File: src/rtl/mult_share_pkg.sv
// Shared constants, helpers and the tag type for the multiplier-sharing arbiter.
// The tag id width is sized from the default requester count.
package mult_share_pkg;

  localparam int unsigned NUM_REQ_DEF  = 4;
  localparam int unsigned WIDTH_DEF    = 32;
  localparam int unsigned MULT_LAT_DEF = 3;

  function automatic int unsigned id_w(input int unsigned n);
    return (n > 1) ? $clog2(n) : 1;
  endfunction

  localparam int unsigned ID_W = id_w(NUM_REQ_DEF);

  typedef struct packed {
    logic            valid;
    logic [ID_W-1:0] id;
  } tag_t;

endpackage

File: src/rtl/mult_share_arbiter_rr.sv
// Round-robin arbiter: picks one eligible requester per cycle, starting the search at
// a registered pointer that moves to one past the last winner.
module rr_arbiter #(
  parameter int unsigned NUM_REQ = 4,
  parameter int unsigned IdW     = 2
) (
  input  logic               clk,
  input  logic               rst_n,
  input  logic [NUM_REQ-1:0] req_valid_i,
  input  logic [NUM_REQ-1:0] busy_i,
  output logic [NUM_REQ-1:0] gnt_o,
  output logic [IdW-1:0]     gnt_id_o,
  output logic               gnt_any_o
);

  logic [NUM_REQ-1:0] elig;
  logic [IdW-1:0]     ptr_q, ptr_d;
  logic [IdW-1:0]     idx;

  // No grant may be issued while reset is held.
  assign elig = req_valid_i & ~busy_i & {NUM_REQ{rst_n}};

  always_comb begin
    gnt_o     = '0;
    gnt_id_o  = '0;
    gnt_any_o = 1'b0;
    idx       = '0;
    for (int unsigned k = 0; k < NUM_REQ; k++) begin
      idx = IdW'((32'(ptr_q) + k) % NUM_REQ);
      if (!gnt_any_o && elig[idx]) begin
        gnt_any_o  = 1'b1;
        gnt_o[idx] = 1'b1;
        gnt_id_o   = idx;
      end
    end
  end

  always_comb begin
    ptr_d = ptr_q;
    if (gnt_any_o) begin
      ptr_d = (32'(gnt_id_o) == NUM_REQ - 1) ? '0 : gnt_id_o + 1'b1;
    end
  end

  always_ff @(posedge clk or negedge rst_n) begin
    if (!rst_n) begin
      ptr_q <= '0;
    end else begin
      ptr_q <= ptr_d;
    end
  end

endmodule

File: src/rtl/mult_share_arbiter.sv
// Shares one pipelined multiplier among NUM_REQ requesters; a tag pipeline matching the
// multiplier latency routes each product into the owner's result register.
module mult_share_arbiter
  import mult_share_pkg::*;
#(
  parameter int unsigned NUM_REQ  = NUM_REQ_DEF,
  parameter int unsigned WIDTH    = WIDTH_DEF,
  parameter int unsigned MULT_LAT = MULT_LAT_DEF
) (
  input  logic                         clk,
  input  logic                         rst_n,
  input  logic [NUM_REQ-1:0]           req_valid,
  output logic [NUM_REQ-1:0]           req_ready,
  input  logic [NUM_REQ*WIDTH-1:0]     req_in1,
  input  logic [NUM_REQ*WIDTH-1:0]     req_in2,
  output logic [NUM_REQ-1:0]           rsp_valid,
  input  logic [NUM_REQ-1:0]           rsp_ready,
  output logic [NUM_REQ*2*WIDTH-1:0]   rsp_out,
  output logic [WIDTH-1:0]             mult_in1,
  output logic [WIDTH-1:0]             mult_in2,
  input  logic [2*WIDTH-1:0]           mult_out,
  output logic                         idle
);

  logic [NUM_REQ-1:0] gnt;
  logic [ID_W-1:0]    gnt_id;
  logic               gnt_any;
  logic [NUM_REQ-1:0] busy_q, busy_d;
  logic [NUM_REQ-1:0] rsp_valid_q, rsp_valid_d;
  logic [NUM_REQ-1:0] hs;
  logic [2*WIDTH-1:0] rsp_out_q [NUM_REQ];
  logic [2*WIDTH-1:0] rsp_out_d [NUM_REQ];
  tag_t               tag_q [MULT_LAT];
  tag_t               tag_d [MULT_LAT];
  tag_t               tag_last;

  rr_arbiter #(
    .NUM_REQ (NUM_REQ),
    .IdW     (ID_W)
  ) u_arb (
    .clk         (clk),
    .rst_n       (rst_n),
    .req_valid_i (req_valid),
    .busy_i      (busy_q),
    .gnt_o       (gnt),
    .gnt_id_o    (gnt_id),
    .gnt_any_o   (gnt_any)
  );

  assign req_ready = gnt;
  assign hs        = rsp_valid_q & rsp_ready;
  assign tag_last  = tag_q[MULT_LAT-1];

  always_comb begin
    mult_in1 = '0;
    mult_in2 = '0;
    if (gnt_any) begin
      mult_in1 = req_in1[32'(gnt_id)*WIDTH +: WIDTH];
      mult_in2 = req_in2[32'(gnt_id)*WIDTH +: WIDTH];
    end
  end

  always_comb begin
    tag_d[0] = '{valid: gnt_any, id: gnt_id};
    for (int unsigned k = 1; k < MULT_LAT; k++) begin
      tag_d[k] = tag_q[k-1];
    end
  end

  // A requester is never regranted while busy, so capture and handshake never collide.
  always_comb begin
    busy_d      = (busy_q | gnt) & ~hs;
    rsp_valid_d = rsp_valid_q & ~hs;
    rsp_out_d   = rsp_out_q;
    if (tag_last.valid) begin
      rsp_valid_d[tag_last.id] = 1'b1;
      rsp_out_d[tag_last.id]   = mult_out;
    end
  end

  always_ff @(posedge clk or negedge rst_n) begin
    if (!rst_n) begin
      busy_q      <= '0;
      rsp_valid_q <= '0;
      for (int unsigned i = 0; i < NUM_REQ; i++) begin
        rsp_out_q[i] <= '0;
      end
      for (int unsigned k = 0; k < MULT_LAT; k++) begin
        tag_q[k] <= '0;
      end
    end else begin
      busy_q      <= busy_d;
      rsp_valid_q <= rsp_valid_d;
      rsp_out_q   <= rsp_out_d;
      tag_q       <= tag_d;
    end
  end

  for (genvar i = 0; i < NUM_REQ; i++) begin : g_rsp
    assign rsp_out[i*2*WIDTH +: 2*WIDTH] = rsp_out_q[i];
  end

  assign rsp_valid = rsp_valid_q;
  // busy spans grant through response handshake, covering in-flight and pending ops.
  assign idle      = ~(|busy_q);

endmodule
File: config.mk
export PLATFORM = asap7
export DESIGN_NAME = mult_share_arbiter
export DESIGN_NICKNAME = d
export VERILOG_FILES = /design/src/rtl/mult_share_pkg.sv /design/src/rtl/mult_share_arbiter_rr.sv /design/src/rtl/mult_share_arbiter.sv
export SDC_FILE = /design/constraint.sdc
export NUM_CORES = 1
export LEC_CHECK = 0
export ABC_AREA = 1
export BUFFER_PORTS_ARGS = -buffer_cell BUFx4_ASAP7_75t_R
export CORE_MARGIN = 0.5
export CORE_UTILIZATION = 54
export CORNER = BC
export DETAILED_ROUTE_END_ITERATION = 7
export PLACE_DENSITY = 0.93
export SLEW_MARGIN = 20
export SYNTH_ARGS = -nofsm -noshare
export SYNTH_HDL_FRONTEND = slang
export SYNTH_HIERARCHICAL = 1
export SYNTH_MINIMUM_KEEP_SIZE = 0
export SYNTH_SLANG_ARGS = --single-unit
File: constraint.sdc
# times in ps, capacitances in fF
create_clock -name clk -period 330 [get_ports clk]
set_input_delay 33 -clock clk [delete_from_list [all_inputs] [get_ports clk]]
set_output_delay 33 -clock clk [all_outputs]
set_load 1 [all_outputs]
File: asap7_excerpts/config.mk
# From asap7/config.mk (excerpt)
# A value set with ?= is a default, which the design's own settings replace.
export DONT_USE_CELLS          = *x1p*_ASAP7* *xp*_ASAP7*
export DONT_USE_CELLS          += SDF* ICG*
export PLACE_DENSITY ?= 0.60
export MIN_ROUTING_LAYER       ?= M2
export MIN_CLK_ROUTING_LAYER   ?= M4
export MAX_ROUTING_LAYER       ?= M7
File: asap7_excerpts/tech.lef
# From asap7/lef/asap7_tech_1x_201209.lef (excerpt)
LAYER M1
  TYPE ROUTING ;
  DIRECTION VERTICAL ;
  PITCH 0.036 ;
  WIDTH 0.018 ;
END M1
LAYER M2
  TYPE ROUTING ;
  DIRECTION HORIZONTAL ;
  WIDTH 0.018 ;
  PITCH 0.045 0.036 ;
END M2
LAYER M3
  TYPE ROUTING ;
  DIRECTION VERTICAL ;
  PITCH 0.036 ;
  WIDTH 0.018 ;
END M3
LAYER M4
  TYPE ROUTING ;
  DIRECTION HORIZONTAL ;
  PITCH 0.048 ;
  WIDTH 0.024 ;
END M4
LAYER M5
  TYPE ROUTING ;
  DIRECTION VERTICAL ;
  PITCH 0.048 ;
  WIDTH 0.024 ;
END M5
LAYER M6
  TYPE ROUTING ;
  DIRECTION HORIZONTAL ;
  PITCH 0.064 ;
  WIDTH 0.032 ;
END M6
LAYER M7
  TYPE ROUTING ;
  DIRECTION VERTICAL ;
  PITCH 0.064 ;
  WIDTH 0.032 ;
  TYPE ROUTING ;
  DIRECTION VERTICAL ;
END M7
# From asap7/lef/asap7sc7p5t_28_R_1x_220121a.lef (excerpt)
SITE asap7sc7p5t
  CLASS CORE ;
  SIZE 0.054 BY 0.270 ;
END asap7sc7p5t
File: asap7_excerpts/setRC.tcl
# From asap7/setRC.tcl (excerpt)
# Resistance in kohm and capacitance in fF, per um of wire. Final timing uses extracted values instead.
set_layer_rc -layer M2 -resistance 4.62311E-02 -capacitance 1.84542E-01
set_layer_rc -layer M3 -resistance 3.63251E-02 -capacitance 1.53955E-01
set_layer_rc -layer M4 -resistance 2.03083E-02 -capacitance 1.89434E-01
set_layer_rc -layer M5 -resistance 1.93005E-02 -capacitance 1.71593E-01
set_layer_rc -layer M6 -resistance 1.18619E-02 -capacitance 1.76146E-01
set_layer_rc -layer M7 -resistance 1.25311E-02 -capacitance 1.47030E-01
set_wire_rc -signal -resistance 3.23151E-02 -capacitance 1.73323E-01
set_wire_rc -clock -resistance 5.13971E-02 -capacitance 1.44549E-01
File: asap7_excerpts/cells.lib
/* Parts of the Liberty data used for synthesis and timing (excerpt, values as in the source).
   Cells: for some kinds of gate, the type with the most instances after synthesis (run 1). Some
   cells of the worst setup path after synthesis (run 1) are included. Some of that path's arcs have
   their delay table, with only the index points near the path's slews and loads. Where several
   tables fit an arc's edges, the slowest sets its delay; tables that set no delay on this path are
   left out. The other tables are samples, cut to their first index points. Units and nominal
   conditions, the same in each file, are given once. Everything else is left out. */
/* asap7/lib/NLDM/asap7sc7p5t_AO_RVT_FF_nldm_211120.lib.gz */
library (asap7sc7p5t_AO_RVT_FF_nldm_211120) {
  delay_model : table_lookup;
  capacitive_load_unit (1,ff);
  leakage_power_unit : "1pW";
  time_unit : "1ps";
  voltage_unit : "1V";
  nom_temperature : 0;
  nom_voltage : 0.77;
  operating_conditions (PVT_0P77V_0C) {
    process : 1;
    temperature : 0;
    voltage : 0.77;
  }
  lu_table_template (delay_template_7x7_x1) {
    variable_1 : input_net_transition;
    variable_2 : total_output_net_capacitance;
  }
  cell (AOI21x1_ASAP7_75t_R) {
    area : 0.11664;
    pin (Y) {
      direction : output;
      function : "(!A1 * !B) + (!A2 * !B)";
      timing () {
        related_pin : "B";
        timing_sense : negative_unate;
        timing_type : combinational;
        when : "(A1 * !A2)";
        cell_rise (delay_template_7x7_x1) {
          index_1 ("10, 20, 40");
          index_2 ("2.88, 5.76, 11.52");
          values ( \
            "14.6989, 22.0752, 36.696", \
            "17.8818, 25.2913, 39.8242", \
            "23.0963, 31.6689, 46.3363" \
          );
        }
      }
    }
    pin (A1) {
      direction : input;
      capacitance : 1.23979;
    }
    pin (A2) {
      direction : input;
      capacitance : 1.08977;
    }
    pin (B) {
      direction : input;
      capacitance : 1.24162;
    }
  }
}
/* asap7/lib/NLDM/asap7sc7p5t_INVBUF_RVT_FF_nldm_220122.lib.gz */
library (asap7sc7p5t_INVBUF_RVT_FF_nldm_211120) {
  lu_table_template (delay_template_7x7_x1) {
    variable_1 : input_net_transition;
    variable_2 : total_output_net_capacitance;
  }
  cell (BUFx3_ASAP7_75t_R) {
    area : 0.08748;
    pin (Y) {
      direction : output;
      function : "A";
      timing () {
        related_pin : "A";
        timing_sense : positive_unate;
        timing_type : combinational;
        cell_fall (delay_template_7x7_x1) {
          index_1 ("5, 10, 20, 40");
          index_2 ("2.88, 5.76, 11.52, 23.04");
          values ( \
            "13.7857, 16.5021, 21.2998, 30.376", \
            "15.4008, 18.1104, 22.91, 31.9999", \
            "18.4813, 21.196, 26.0084, 35.091", \
            "23.1935, 26.0286, 30.9357, 40.0614" \
          );
        }
      }
    }
    pin (A) {
      direction : input;
      capacitance : 0.693513;
    }
  }
  cell (INVx1_ASAP7_75t_R) {
    area : 0.04374;
    leakage_power () {
      value : 32.6162;
    }
    pin (Y) {
      direction : output;
      function : "!A";
    }
    pin (A) {
      direction : input;
      capacitance : 0.683716;
    }
  }
  cell (INVx3_ASAP7_75t_R) {
    area : 0.0729;
    pin (Y) {
      direction : output;
      function : "!A";
      timing () {
        related_pin : "A";
        timing_sense : negative_unate;
        timing_type : combinational;
        cell_fall (delay_template_7x7_x1) {
          index_1 ("10, 20, 40");
          index_2 ("2.88, 5.76");
          values ( \
            "6.47355, 8.99894", \
            "8.23703, 11.5694", \
            "10.3766, 14.8628" \
          );
        }
      }
    }
    pin (A) {
      direction : input;
      capacitance : 1.95945;
    }
  }
}
/* asap7/lib/NLDM/asap7sc7p5t_OA_RVT_FF_nldm_211120.lib.gz */
library (asap7sc7p5t_OA_RVT_FF_nldm_211120) {
  lu_table_template (delay_template_7x7_x1) {
    variable_1 : input_net_transition;
    variable_2 : total_output_net_capacitance;
  }
  cell (OAI21x1_ASAP7_75t_R) {
    area : 0.11664;
    pin (Y) {
      direction : output;
      function : "(!A1 * !A2) + (!B)";
      timing () {
        related_pin : "A2";
        timing_sense : negative_unate;
        timing_type : combinational;
        cell_fall (delay_template_7x7_x1) {
          index_1 ("10, 20, 40");
          index_2 ("0.72, 1.44");
          values ( \
            "7.03989, 8.62288", \
            "8.36556, 10.1542", \
            "10.1684, 12.3779" \
          );
        }
      }
    }
    pin (A1) {
      direction : input;
      capacitance : 1.23921;
    }
    pin (A2) {
      direction : input;
      capacitance : 1.07892;
    }
    pin (B) {
      direction : input;
      capacitance : 1.37889;
    }
  }
}
/* asap7/lib/NLDM/asap7sc7p5t_SIMPLE_RVT_FF_nldm_211120.lib.gz */
library (asap7sc7p5t_SIMPLE_RVT_FF_nldm_250407) {
  lu_table_template (delay_template_7x7) {
    variable_1 : input_net_transition;
    variable_2 : total_output_net_capacitance;
  }
  cell (NAND2x1_ASAP7_75t_R) {
    area : 0.08748;
    cell_leakage_power : 73.0228;
    leakage_power () {
      value : 73.0228;
    }
    pin (Y) {
      direction : output;
      function : "(!A) + (!B)";
      timing () {
        related_pin : "A";
        timing_sense : negative_unate;
        timing_type : combinational;
        cell_rise (delay_template_7x7) {
          index_1 ("20, 40");
          index_2 ("0.72, 1.44");
          values ( \
            "12.2943, 14.6909", \
            "16.4925, 19.5726" \
          );
        }
      }
    }
    pin (A) {
      direction : input;
      capacitance : 1.07898;
    }
    pin (B) {
      direction : input;
      capacitance : 1.08055;
    }
  }
  cell (NOR2x2_ASAP7_75t_R) {
    area : 0.1458;
    pin (Y) {
      direction : output;
      function : "(!A * !B)";
      timing () {
        related_pin : "B";
        timing_sense : negative_unate;
        timing_type : combinational;
        cell_fall (delay_template_7x7) {
          index_1 ("10, 20, 40, 80");
          index_2 ("2.88, 5.76, 11.52, 23.04");
          values ( \
            "9.18673, 12.7118, 19.545, 33.0224", \
            "11.553, 15.7468, 22.679, 36.2024", \
            "14.6501, 20.1329, 28.7236, 42.6161", \
            "18.793, 26.023, 37.358, 54.6758" \
          );
        }
      }
    }
    pin (A) {
      direction : input;
      capacitance : 2.10831;
    }
    pin (B) {
      direction : input;
      capacitance : 2.22658;
    }
  }
  cell (XOR2x1_ASAP7_75t_R) {
    area : 0.17496;
    pin (Y) {
      direction : output;
      function : "(A * !B) + (!A * B)";
      timing () {
        related_pin : "B";
        timing_sense : positive_unate;
        timing_type : combinational;
        when : "!A";
        cell_rise (delay_template_7x7) {
          index_1 ("10, 20, 40");
          index_2 ("2.88, 5.76");
          values ( \
            "20.405, 27.6365", \
            "22.4823, 29.8136", \
            "25.3571, 32.6195" \
          );
        }
      }
    }
    pin (A) {
      direction : input;
      capacitance : 1.70045;
    }
    pin (B) {
      direction : input;
      capacitance : 1.69692;
    }
  }
}
/* asap7/lib/NLDM/asap7sc7p5t_SEQ_RVT_FF_nldm_220123.lib */
library (asap7sc7p5t_SEQ_RVT_FF_nldm_220123) {
  power_lut_template (passive_power_template_7x1) {
    variable_1 : input_transition_time;
  }
  cell (DFFASRHQNx1_ASAP7_75t_R) {
    area : 0.37908;
    leakage_power () {
      value : 190.671;
    }
    pin (QN) {
      direction : output;
      function : "IQN";
    }
    pin (CLK) {
      direction : input;
      capacitance : 0.503152;
      internal_power () {
        when : "(!D * !RESETN * !SETN * !QN)";
        rise_power (passive_power_template_7x1) {
          index_1 ("5, 10");
          values ( \
            "0.3345, 0.32966" \
          );
        }
      }
    }
    pin (D) {
      direction : input;
      capacitance : 0.623429;
    }
    pin (RESETN) {
      direction : input;
      capacitance : 0.802909;
    }
    pin (SETN) {
      direction : input;
      capacitance : 1.16446;
    }
    ff (IQN,IQNN) {
      clear : "!SETN";
      clocked_on : "CLK";
      next_state : "!D";
      preset : "!RESETN";
    }
  }
}
# --- Yosys cells after proc, flatten, opt, wreduce, memory -nomap -nowiden ---
# Cells that the tools add are included.
classes:
  addsub: 4
  n_lt_le_gt_ge: 12
  eq_ne: 1
  shifts: 2
  muxes: 37
  bitwise: 14
  reduce_logical: 13
ops:
  columns: ["cell", "count"]
  rows:
  - ["bitwise mux 256 bit", 1]
  - ["variable part select 128 x 8 -> 32 bit", 2]
  - ["demux 64 bit (select 2 bit)", 1]
  - ["2-to-1 mux 32 bit", 2]
  - ["2-to-1 mux 64 bit", 1]
  - ["bitwise AND 4 bit", 5]
  - ["2-to-1 mux 4 bit", 5]
  - ["bitwise OR 4 bit", 5]
  - ["less-than comparator 2 x 3 -> 1 bit (second input constant)", 5]
  - ["2-to-1 mux 1 bit", 13]
  - ["demux 1 bit (select 2 bit)", 5]
  - ["greater-or-equal comparator 2 x 1 -> 1 bit (second input constant)", 5]
  - ["2-to-1 mux 2 bit", 5]
  - ["logical AND 1 bit", 9]
  - ["binary-select mux 1 bit (select 2 bit)", 4]
  - ["inverter 4 bit", 2]
  - ["adder 2 x 1 -> 2 bit (second input constant)", 2]
  - ["adder 2 bit (second input constant)", 2]
  - ["OR reduction 4 bit", 1]
  - ["greater-or-equal comparator 3 bit (second input constant)", 1]
  - ["zero test 1 bit", 3]
  - ["less-than comparator 3 x 1 -> 1 bit (second input constant)", 1]
  - ["inverter 2 -> 3 bit", 1]
  - ["== test 2 bit (second input constant)", 1]
  - ["inverter 1 bit", 1]
totals:
  reg_bits: 275
  inputBits: 330
  out_inout_bits: 329
  elab_cells: 96

# --- Longest topological paths before layout ---
# Gate-level depths: netlist (run 1).
depth:
  word_depth: 17
  ltp_mapped: 15
  ltp_nobuf: 12

# --- By module ---
# The synthesis (run 1) kept the hierarchy.
modules_own_cells:
  columns: ["mod", "instances", "cells_each", "area_each_um2", "seq_area_each_um2"]
  rows:
  - ["mult_share_arbiter", 1, 2030, 261.026, 103.489]
  - ["rr_arbiter", 1, 73, 8.004, 0.758]

# --- Worst setup path before layout (run 1) ---
# No wires, ideal clock.
synth_timing:
  kind: "reg2out"
  from: "register u_arb.ptr_q[0]"
  to: "output mult_in2[10]"
  arrival_time_ps: 274.0
  t_required_ps: 297.0
  setup_slack_ps: 23.0
  path_stages_with_launch: 16
  path_buffers: 4
  path_cell_list: "DFFASRHQNx1 BUFx6f XOR2x1 INVx2 AOI21x1 NOR2x2 INVx3 OAI21x1 OAI21x1 INVx3 BUFx3 BUFx3 BUFx2 NAND2x1 NAND2x1 AOI21x1"
synth_between:
  elab_chain_len: 14
  elab_cells_between_ends: 27
  classes_between: "3 x add/sub; 1 x shift; 17 x mux; 6 x reduce/logical"
synth_lines:
  columns: ["item", "line_no", "rtl"]
  rows:
  - ["from (decl)", "mult_share_arbiter_rr.sv:17", "logic [IdW-1:0] ptr_q, ptr_d;"]
  - ["from (signal assigned)", "mult_share_arbiter_rr.sv:49", "ptr_q <= ptr_d;"]
  - ["branches (longest 11 deep; another with adder 2 x 1 -> 2 bit)", null, null]
  - ["2-to-1 mux 2 bit (*)", "mult_share_arbiter_rr.sv:30", "if (!gnt_any_o && elig[idx]) begin"]
  - ["named net gnt_id[0]", "mult_share_arbiter.sv:26", "logic [ID_W-1:0] gnt_id;"]
  - ["variable part select 128 x 8 -> 32 bit (*)", "mult_share_arbiter.sv:59", "mult_in2 = req_in2[32'(gnt_id)*WIDTH +: WIDTH];"]
  - ["2-to-1 mux 32 bit (*)", "mult_share_arbiter.sv:57", "if (gnt_any) begin"]
  - ["to (decl)", "mult_share_arbiter.sv:20", "output logic [WIDTH-1:0] mult_in2,"]
# Mark *: on every way through the listed nets, which the timed path passes. The select of a mux whose other input is x is not followed.

# --- Final worst setup path (run 1) ---
layout_timing:
  from: "register u_arb.ptr_q[0]"
  to: "output mult_in2[29]"
# The elaborated chain is that of the path after synthesis.

# --- Cells and area after synthesis (run 1), for the excerpt's cell types ---
synth_cell_usage:
  columns: ["lib_cell", "count", "total_area_um2"]
  rows:
  - ["INVx1", 536, 23.445]
  - ["NAND2x1", 486, 42.515]
  - ["DFFASRHQNx1", 275, 104.247]
  - ["AOI21x1", 198, 23.095]
  - ["OAI21x1", 148, 17.263]
  - ["BUFx3", 49, 4.287]
  - ["INVx3", 4, 0.292]
  - ["NOR2x2", 2, 0.292]
  - ["XOR2x1", 1, 0.175]
  - ["types not in the excerpt (19)", 404, 53.421]
  - ["total", 2103, 269.030]

# --- Slew, load and delay along the worst setup path after synthesis (run 1) ---
# No wires, ideal clock.
synth_launch:
  kind: "reg2out"
  launch_clock_arrival_ps: 0.0
synth_arcs:
  columns: ["lib_cell", "arc", "edge_in_out", "in_slew_ps", "load_cap_fF", "cell_delay_ps", "t_out_ps"]
  rows:
  - ["DFFASRHQNx1", "CLK to QN", "rise to rise", 0.0, 1.33, 38.4, 38.4]
  - ["BUFx6f", "A to Y", "rise to rise", 17.7, 12.80, 19.9, 58.4]
  - ["XOR2x1", "B to Y", "rise to rise", 16.4, 4.54, 25.9, 84.3]
  - ["INVx2", "A to Y", "rise to fall", 32.5, 1.87, 9.2, 93.5]
  - ["AOI21x1", "B to Y", "fall to rise", 11.4, 3.30, 16.2, 109.7]
  - ["NOR2x2", "B to Y", "rise to fall", 25.6, 6.87, 18.4, 128.1]
  - ["INVx3", "A to Y", "fall to rise", 25.1, 4.29, 12.2, 140.3]
  - ["OAI21x1", "A2 to Y", "rise to fall", 14.8, 1.08, 8.5, 148.8]
  - ["OAI21x1", "A2 to Y", "fall to rise", 11.9, 4.09, 18.0, 166.7]
  - ["INVx3", "A to Y", "rise to fall", 29.8, 4.45, 11.4, 178.2]
  - ["BUFx3", "A to Y", "fall to fall", 14.0, 3.28, 17.0, 195.2]
  - ["BUFx3", "A to Y", "fall to fall", 9.0, 5.88, 17.9, 213.1]
  - ["BUFx2", "A to Y", "fall to fall", 13.0, 10.45, 27.6, 240.7]
  - ["NAND2x1", "A to Y", "fall to rise", 28.6, 1.08, 15.4, 256.1]
  - ["NAND2x1", "A to Y", "rise to fall", 16.6, 1.09, 8.2, 264.3]
  - ["AOI21x1", "A2 to Y", "fall to rise", 10.8, 1.00, 9.7, 274.0]
synth_path_end:
  arrival_time_ps: 274.0
  t_required_ps: 297.0
  setup_slack_ps: 23.0

==> flow_metrics.tcl, run 1 <==
set metrics [dict create \
    drc 0 \
    dieArea_um2 544 \
    drive_above_1_share_pct 33.7 \
    worst-r2r-setup-slack_ps 55 \
    whs_endpoint "rsp_out[252]" \
    layout_common_cells "639 x BUFx4, 534 x INVx1, 485 x NAND2x1, 275 x DFFASRHQNx1, 275 x TIEHIx1" \
    synth_top_area_cell "DFFASRHQNx1" \
    whs_path_depth 4 \
    r2r_cells 15 \
    slew_viol_final 0 \
    num_vias 22100 \
    startpoint_type "flip-flop" \
    fin_skew_ps 6.01 \
    wire_per_inst_um 2.41 \
    wirelength_um 7920 \
    grt_use_total_pct 17.4 \
    cts_buffer_depth 3 \
    first_pass_iters 6 \
    yosysWarningCount 33 \
    rows 82 \
    ios 659 \
    cts_tree "done" \
    required_ps 297 \
    place_congestion 0.666 \
    cts_buffers 15 \
    slew_headroom_pct 45.6 \
    drv_cap 0 \
    setup-violations-final 67 \
    synth_cell_type_count 28 \
    cp_max_fo 16 \
    grt_pass1_wl_um 11800 \
    syn-cell-area_um2 269 \
    start_util_pct 54.6 \
    final_area_um2 366 \
    synth_top_area_share_pct 38.7 \
    placed_cells 3159 \
    htree_levels 1 \
    endpoint_kind "primary output" \
    fillers 1791 \
    fp.dieH_um 23.3 \
    violations "setup timing" \
    status "complete, but fails checks" \
    hp-start "mult_out[60]" \
    synth_cells 2103 \
    layout_commonest_cell "BUFx4" \
    routed_via_density 6.73 \
    worstReg2RegEnd "busy_q[1]" \
    min_period_ps 388 \
    grt_max_degree 67 \
    clk_pin_slew_ps 17 \
    nets 3447 \
    chipWidth_um 23.3 \
    period_share_pct 118 \
    worst_slew_pin_slew_ps 174 \
    placed_area_um2 349 \
    worstPathArrival_ps 355 \
    worst_slack_ps -58.2 \
    avgSynthCellArea_um2 0.128 \
    rsz0062_at_grt "true" \
    rr_startpoint "u_arb/ptr_q[0]" \
    first_global_vias 21400 \
    fmax_mhz 2580 \
    synth_seq_cells 275 \
    final_cells 3289 \
    finalHoldViolCount 0 \
    root_buffer "BUFx8" \
    portBuffers 658 \
    numClockSinks 275 \
    netlist_top_cells_area "DFFASRHQNx1 39%, NAND2x1 16%, INVx1 8.7%" \
    timing.hold.worst.class "input port to flip-flop" \
    crit_type "flip-flop to primary output" \
    ant_nets 0 \
    core_um2 493 \
    drtIter0Drc 475 \
    synth-seq-area-share_pct 38.7 \
    clk_latency_ps 64 \
    dpl.hpwl_um 5810 \
    areaGrowthSynthToFinish_pct 36.1 \
    overflow 0 \
    antenna_cells 0 \
]
[flip-flops by register name (all words and copies together) (netlist names)]
signal / flops
busy_q: 4
u_arb/ptr_q: 2
rsp_out: 256
tag_last: 3
rsp_valid: 4
tag_d: 6
[synth_stat cells]
cell type,number
NOR2x1,11
AND2x2,1
OR2x2,65
AO21x1,1
NAND3x1,133
AOI22x1,4
BUFx12f,7
BUFx6f,21
DFFASRHQNx1,275
XOR2x1,1
AOI21x1,198
INVx1,536
NAND2x2,105
BUFx3,49
TIEHIx1,2
NOR2x2,2
NAND2x1,486
AND4x1,1
BUFx4,1
OR4x1,2
BUFx4f,6
INVx2,4
OAI21x1,148
OR3x1,1
INVx3,4
AND3x1,2
BUFx2,36
NOR3x1,1
[metal layers]
metal,up-vias,wire length [um],track usage [%]
M7,-,0,0
M6,0,4,0
M5,10,526,6.45
M4,451,1330,7.36
M3,2401,4170,39.3
M2,11400,1880,31.6
M1,7898,-,-
[final cells by class]
cell class | count | area (um^2) | share of cell area [%]
multi-input cells | 1162 | 128 | 35.0
tie cells | 275 | 12.0 | 3.29
clock buffers | 22 | 5.15 | 1.41
inverters | 544 | 24.0 | 6.57
repair buffers | 844 | 87.2 | 23.8
clock inverters | 3 | 0.569 | 0.155
flip-flops and latches | 275 | 104 | 28.5
well taps | 164 | 4.78 | 1.31
[critical path: stages, from the launching register on]
cell         delay, ps
DFFASRHQNx1         57
BUFx6f              21
OAI21x1             14
AOI21x1             18
NOR2x2              20
INVx3               11
OAI21x1              9
OAI21x1             16
INVx4               15
BUFx12f             19
BUFx6f              20
OR2x2               17
NAND2x1             10
AOI21x1              9
BUFx4               23
[stage by stage]
stage | hold WS (ps) | setup slack [ps] | util [%] | TNS (ps)
after floorplan | 16.1 | 23.0 | - | 0
after global placement | 31.0 | 4.24 | 70.9 | 0
after detailed placement | 31.8 | -0.647 | 70.9 | -0.688
after CTS | 0.279 | -54.2 | 74.1 | -3241
after global routing | 0.600 | -67.6 | 74.3 | -4068
final | 1.12 | -58.2 | 74.3 | -3359
[worst max-delay path by stage]
stage                              start           end  slack (ps)  cells past startpoint
after floorplan           u_arb/ptr_q[0]  mult_in2[10]          23                     15
after CTS                 u_arb/ptr_q[0]  mult_in1[20]         -54                     14
after global routing      u_arb/ptr_q[0]   mult_in1[0]         -68                     14
after global placement    u_arb/ptr_q[0]   mult_in2[0]           4                     14
final                     u_arb/ptr_q[0]  mult_in2[29]         -58                     14
after detailed placement  u_arb/ptr_q[0]   mult_in2[5]        -0.6                     14
[repair_timing]
action                                  in CTS  in global routing
endpoints found under the setup margin      67                 68
hold buffers                                76                  2
cloned                                       5                  0
pin swaps                                    7                 11
setup buffers                               17                  5
endpoints found under the hold margin      265                  3
gates resized for setup                     55                 21
[kinds of logic after synthesis]
kind of cell,after synthesis,synth area share [%]
xor+xnor,1,0.0650
buf+inv,664,13.6
compound gates,351,15.3
other cells,2,0.0325
simple gates,810,32.3
flops,275,38.7
Power of run 1 is left out: the tool's default activity adds up to more than one toggle a clock period on the data nets, which glitch-free logic cannot reach.
==> run 2: changes to the inputs <==
- SKIP_CTS_REPAIR_TIMING: default -> 1
==> run 2 against run 1 <==
The flow finishes with violations (hold timing, setup timing). Flip-flop and latch count unchanged. Critical path depth unchanged. Register-to-register slack better by 4 ps. Die area unchanged. First-iteration DRC count down 13%. Routed wire length down 3.0%. Sequential share of layout area up 0.10 points. Final cell count down 0.27%. Worst hold slack worse by 1.1 ps. Setup slack worse by 8.6 ps. Count of clock-buffer cells in the layout unchanged. Utilization down 0.27 points. Critical path type unchanged. Highest routed layer unchanged.
==> flow_metrics.tcl, run 2 (synthesis results as in run 1) <==
set metrics [dict create \
    numClockSinks 275 \
    placed_area_um2 349 \
    crit_top_cell "OAI21x1" \
    portBuffers 658 \
    first_pass_iters 6 \
    grt_pass1_wl_um 11000 \
    min_period_ps 397 \
    layout_commonest_cell "BUFx4" \
    critPathSlowestCell "DFFASRHQNx1" \
    crit_start "u_arb/ptr_q[0]" \
    largest_register_ffs 256 \
    dieArea_um2 544 \
    ant_nets 0 \
    crit_type "flip-flop to primary output" \
    multi_input_area_um2 128 \
    num_vias 21800 \
    slew_headroom_pct 43.4 \
    grt_use_total_pct 16.2 \
    drc 0 \
    worstReg2RegEnd "busy_q[1]" \
    clk_pin_slew_ps 18 \
    final_cells 3280 \
    pre_cts_ws_ps -0.647 \
    chipWidth_um 23.3 \
    drv_cap 0 \
    route.m4.wl_um 1320 \
    fillers 1786 \
    core_um2 493 \
    htree_levels 1 \
    worstPathArrival_ps 364 \
    ios 659 \
    place_congestion 0.666 \
    startpoint_type "flip-flop" \
    drtIter0Drc 412 \
    slew_viol_final 0 \
    cts_tree "done" \
    m3RoutedLength_um 4060 \
    fp.dieH_um 23.3 \
    wirelength_m2_um 1850 \
    fin_skew_ps 6.72 \
    worst-r2r-setup-slack_ps 59 \
    finalHoldViolCount 1 \
    routed_via_density 6.63 \
    timing.hold.worst.class "input port to flip-flop" \
    required_ps 297 \
    final_area_um2 365 \
    crit_chain "BUFx6f -> OAI21x1 -> NAND2x1 -> NAND2x1 -> OAI21x1 -> OAI21x1 -> OAI21x1 -> INVx4 -> BUFx12f -> BUFx4 -> AOI21x1 -> NAND2x1 -> AOI21x1 -> BUFx4" \
    r2r_cells 14 \
    whs_endpoint "rsp_valid[3]" \
    violations "hold timing, setup timing" \
    nets 3438 \
    setup-violations-final 66 \
    cts_buffer_depth 3 \
    hp-start "rsp_ready[3]" \
    status "complete, but fails checks" \
    worst_slack_ps -66.8 \
    clk_latency_ps 65 \
    first_global_vias 20400 \
    drive_above_1_share_pct 33.5 \
    rows 82 \
    wirelength_um 7680 \
    antenna_cells 0 \
    seq_area_um2 104 \
    fin_hold_ws_ps -0.00176 \
    layout_common_cells "647 x BUFx4, 535 x INVx1, 484 x NAND2x1, 275 x DFFASRHQNx1, 275 x TIEHIx1" \
    start_util_pct 54.6 \
    worst_slew_pin_slew_ps 181 \
    cp_max_fo 18 \
    placed_cells 3159 \
    cts_buffers 15 \
    overflow 0 \
    endpoint_kind "primary output" \
    wire_per_inst_um 2.34 \
    grt_max_degree 67 \
    root_buffer "BUFx8" \
    areaGrowthSynthToFinish_pct 35.6 \
    rsz0062_at_grt "true" \
    fmax_mhz 2520 \
    crit_path_max_incr_delay_ps 57 \
    rr_startpoint "u_arb/ptr_q[0]" \
    period_share_pct 120 \
    dpl.hpwl_um 5810 \
    whs_path_depth 4 \
]
==> run 2: changes by cell type in the layout (fill, tap and decap cells not counted), sizes merged <==
cell / delta
BUF: -9
==> run 2: per-stage QoR <==
| stage | utilization, % | hold slack [ps] | setup TNS (ps) |
|---|---|---|---|
| finish | 74.1 | -0.00176 | -3853 |
| global route | 74.1 | 0.0172 | -4491 |
| CTS | 72.1 | -37.7 | -4399 |
| detailed placement | 70.9 | 31.8 | -0.688 |
| global placement | 70.9 | 31.0 | 0 |
| floorplan | - | 16.1 | 0 |
==> run 2: layout make-up <==
cell class / instances / share of cell area (%)
flip-flops and latches: 275 / 28.6
tie cells: 275 / 3.30
multi-input cells: 1162 / 35.2
clock inverters: 3 / 0.156
clock buffers: 22 / 1.41
repair buffers: 835 / 23.5
inverters: 544 / 6.59
well taps: 164 / 1.31
==> run 2: critical path, delay by kind of cell (launching register included) <==
kind / cells / cell delay, ps
compound gates: 6 / 80
buf+inv: 5 / 108
flops: 1 / 57
simple gates: 3 / 41
==> run 2: how the worst max path moves through the flow <==
stage | slack, ps | to
6_report | -67 | mult_in2[21]
4_1_cts | -73 | mult_in2[5]
3_3_place_gp | 4 | mult_in2[0]
2_1_floorplan | 23 | mult_in2[10]
3_5_place_dp | -0.6 | mult_in2[5]
5_1_grt | -74 | mult_in1[23]
==> run 2: metal layers <==
metal  vias up  GRT usage [%]  part of all wire, %
M1        7881              -                    -
M2       11100           29.7                   24
M3        2290           36.0                   53
M4         431           7.31                   17
M5           6           5.88                  6.0
M6           0              0                0.039
M7           -              0                    0
Power of run 2 is left out for the same reason.
==> run 3: changes to the inputs <==
- ABC_AREA: 1 -> 0
- CORE_MARGIN: 0.5 -> 2.5
- CORE_UTILIZATION: 54 -> 51
- PLACE_DENSITY: 0.93 -> 0.92
==> run 3 against run 2 <==
The run ends with setup timing unresolved. Via count decreased by 0.37%. Critical path type unchanged. Largest cell class is now sequential cells. Area after synthesis decreased by 20%. Final cell count decreased by 13%. First-iteration DRC count increased by 64%. Die area increased by 20%. Register-to-register slack got worse by 14 ps. Final area decreased by 13%.
==> flow_metrics.tcl, run 3 <==
set metrics [dict create \
    min_period_ps 385 \
    dpl.hpwl_um 6590 \
    avgSynthCellArea_um2 0.134 \
    ant_nets 0 \
    routed_via_density 7.63 \
    overflow 0 \
    finalHoldViolCount 0 \
    antenna_cells 0 \
    synth_seq_cells 275 \
    drc 0 \
    timing.hold.worst.class "input port to flip-flop" \
    worst_slew_pin_slew_ps 269 \
    p_per_area_nw_per_um2 25700 \
    clk_latency_ps 76 \
    chipWidth_um 25.5 \
    synth_top_area_cell "DFFASRHQNx1" \
    crit_path_max_incr_delay_ps 61 \
    startpoint_type "flip-flop" \
    placed_area_um2 290 \
    synth_cell_type_count 32 \
    status "complete, but fails checks" \
    slew_headroom_pct 16.1 \
    ios 659 \
    worstPathArrival_ps 352 \
    htree_levels 1 \
    grt_max_degree 160 \
    placed_cells 2573 \
    largest_register_ffs 256 \
    first_global_vias 17700 \
    crit_start "u_arb/ptr_q[0]" \
    wire_per_inst_um 3.26 \
    final_cells 2841 \
    setup_tns_ps -3312 \
    cts_buffers 30 \
    cp_max_fo 31 \
    syn-cell-area_um2 214 \
    crit_type "flip-flop to primary output" \
    drv_cap 0 \
    grt_pass1_wl_um 11600 \
    required_ps 297 \
    netlist_top_cells_area "DFFASRHQNx1 49%, AO21x1 11%, OA21x2 6.4%" \
    synth_top_area_share_pct 48.7 \
    async_flop_share_pct 100 \
    synth-seq-area-share_pct 48.7 \
    ys_top_cells_by_count "288 x INVx1, 275 x DFFASRHQNx1, 259 x AO21x1, 135 x AND2x2, 135 x OA21x2" \
    first_pass_iters 6 \
    yosysWarningCount 33 \
    synth_flop_cell "DFFASRHQNx1" \
    crit_chain "NAND2x1 -> OR3x1 -> OA211x2 -> AO22x2 -> OR2x6 -> INVx6 -> AND2x4 -> BUFx12f -> AO22x1 -> BUFx4" \
    core_um2 413 \
    nets 3006 \
    fmax_mhz 2600 \
    p_leak_nw 171 \
    slew_viol_final 0 \
    period_share_pct 117 \
    violations "setup timing" \
    p_total_mw 8.18 \
    rsz0062_at_grt "true" \
    drtIter0Drc 675 \
    critPathSlowestCell "DFFASRHQNx1" \
    rows 75 \
    drive_above_1_share_pct 47.7 \
    clk_pin_slew_ps 12 \
    wirelength_um 9270 \
    areaGrowthSynthToFinish_pct 48.6 \
    grt_use_total_pct 14.7 \
    endpoint_kind "primary output" \
    hp-start "mult_out[0]" \
    worst-path-buf-inv 3 \
    final_area_um2 318 \
    setup-violations-final 67 \
    worst_slack_ps -54.7 \
    yosysMostFrequentCell "INVx1" \
    root_buffer "BUFx4" \
    dieArea_um2 650 \
    crit_family "simple AND/OR/NAND/NOR gates" \
    cts_tree "done" \
    layout_commonest_cell "BUFx4" \
    fp.dieH_um 25.5 \
    rr_startpoint "tag_last[2]" \
    fin_skew_ps 3.12 \
    num_vias 21700 \
    numClockSinks 275 \
    start_util_pct 51.8 \
    ir_drop_mv 9.76 \
    layout_common_cells "642 x BUFx4, 282 x INVx1, 275 x DFFASRHQNx1, 275 x TIEHIx1, 259 x AO21x1" \
    cts_buffer_depth 3 \
    synth_cells 1593 \
    portBuffers 658 \
    place_congestion 0.806 \
]
[run 3: cell types whose count changed after synthesis, moves of 70 or more]
cell | before | now
BUFx2 | 36 | 106
AOI21x1 | 198 | 3
OA21x2 | 0 | 135
OAI21x1 | 148 | 6
AO21x1 | 1 | 259
NAND2x2 | 105 | 0
AND2x2 | 1 | 135
NAND3x1 | 133 | 0
NAND2x1 | 486 | 68
INVx1 | 536 | 288
[run 3: kinds of logic (layout without fill, tap and decap cells)]
group                  count (synthesis)  in the layout  share of synthesized area, %
AO/OA/AOI/OAI                        479            479                          22.2
buffers and inverters                423           1247                          11.2
flip-flops                           275            275                          48.7
other                                  2            275                        0.0408
AND/OR/NAND/NOR                      414            415                          17.9
[run 3: final cells by class]
| cell class | instances | area, um^2 |
|---|---|---|
| inverter | 290 | 13.0 |
| clock buffer | 47 | 7.20 |
| tap | 150 | 4.37 |
| timing repair buffer | 910 | 89.9 |
| multi-input combinational | 894 | 87.7 |
| sequential | 275 | 104 |
| fill | 1457 | 94.9 |
| tie | 275 | 12.0 |
[run 3: metrics by stage]
| step | utilization (%) | hold slack [ps] | worst slack [ps] |
|---|---|---|---|
| floorplan | - | 16.1 | 48.0 |
| global placement | 70.2 | 31.0 | 18.8 |
| detailed placement | 70.2 | 31.1 | 11.3 |
| CTS | 72.0 | -47.0 | -72.9 |
| global route | 77.0 | -0.732 | -61.4 |
| finish | 77.0 | 3.79 | -54.7 |
[run 3: final timing paths]
kind	to	slack (ps)	cells after the start
setup / recovery	mult_in2[8]	-55	10
hold / removal	rsp_out[192]	4	4
setup reg to reg	rsp_out[195]	45	5
hold reg to reg	tag_d[1]	29	1
max in group asynchronous	rsp_out[99]	156	5
min in group asynchronous	busy_q[0]	17	5
[run 3: layer usage]
| metal | GRT usage [%] | wire, um |
|---|---|---|
| M7 | 0 | 39 |
| M6 | 0.168 | 31 |
| M5 | 9.51 | 981 |
| M4 | 12.0 | 2010 |
| M3 | 26.5 | 4080 |
| M2 | 25.4 | 2120 |
[run 3: report_power, final]
group	switching (mW)	internal, mW
logic	2.05	2.70
clock network	0.434	0.550
registers	0.296	2.15
[run 3: worst reg2reg max path, delay by kind of cell, from the launching register on]
family	cells	stage delay [ps]
AND/OR/NAND/NOR	2	123
AO/OA/AOI/OAI	1	20
buffers and inverters	2	51
flip-flops	1	79
No activity file was read; power rests on OpenSTA's default activity.
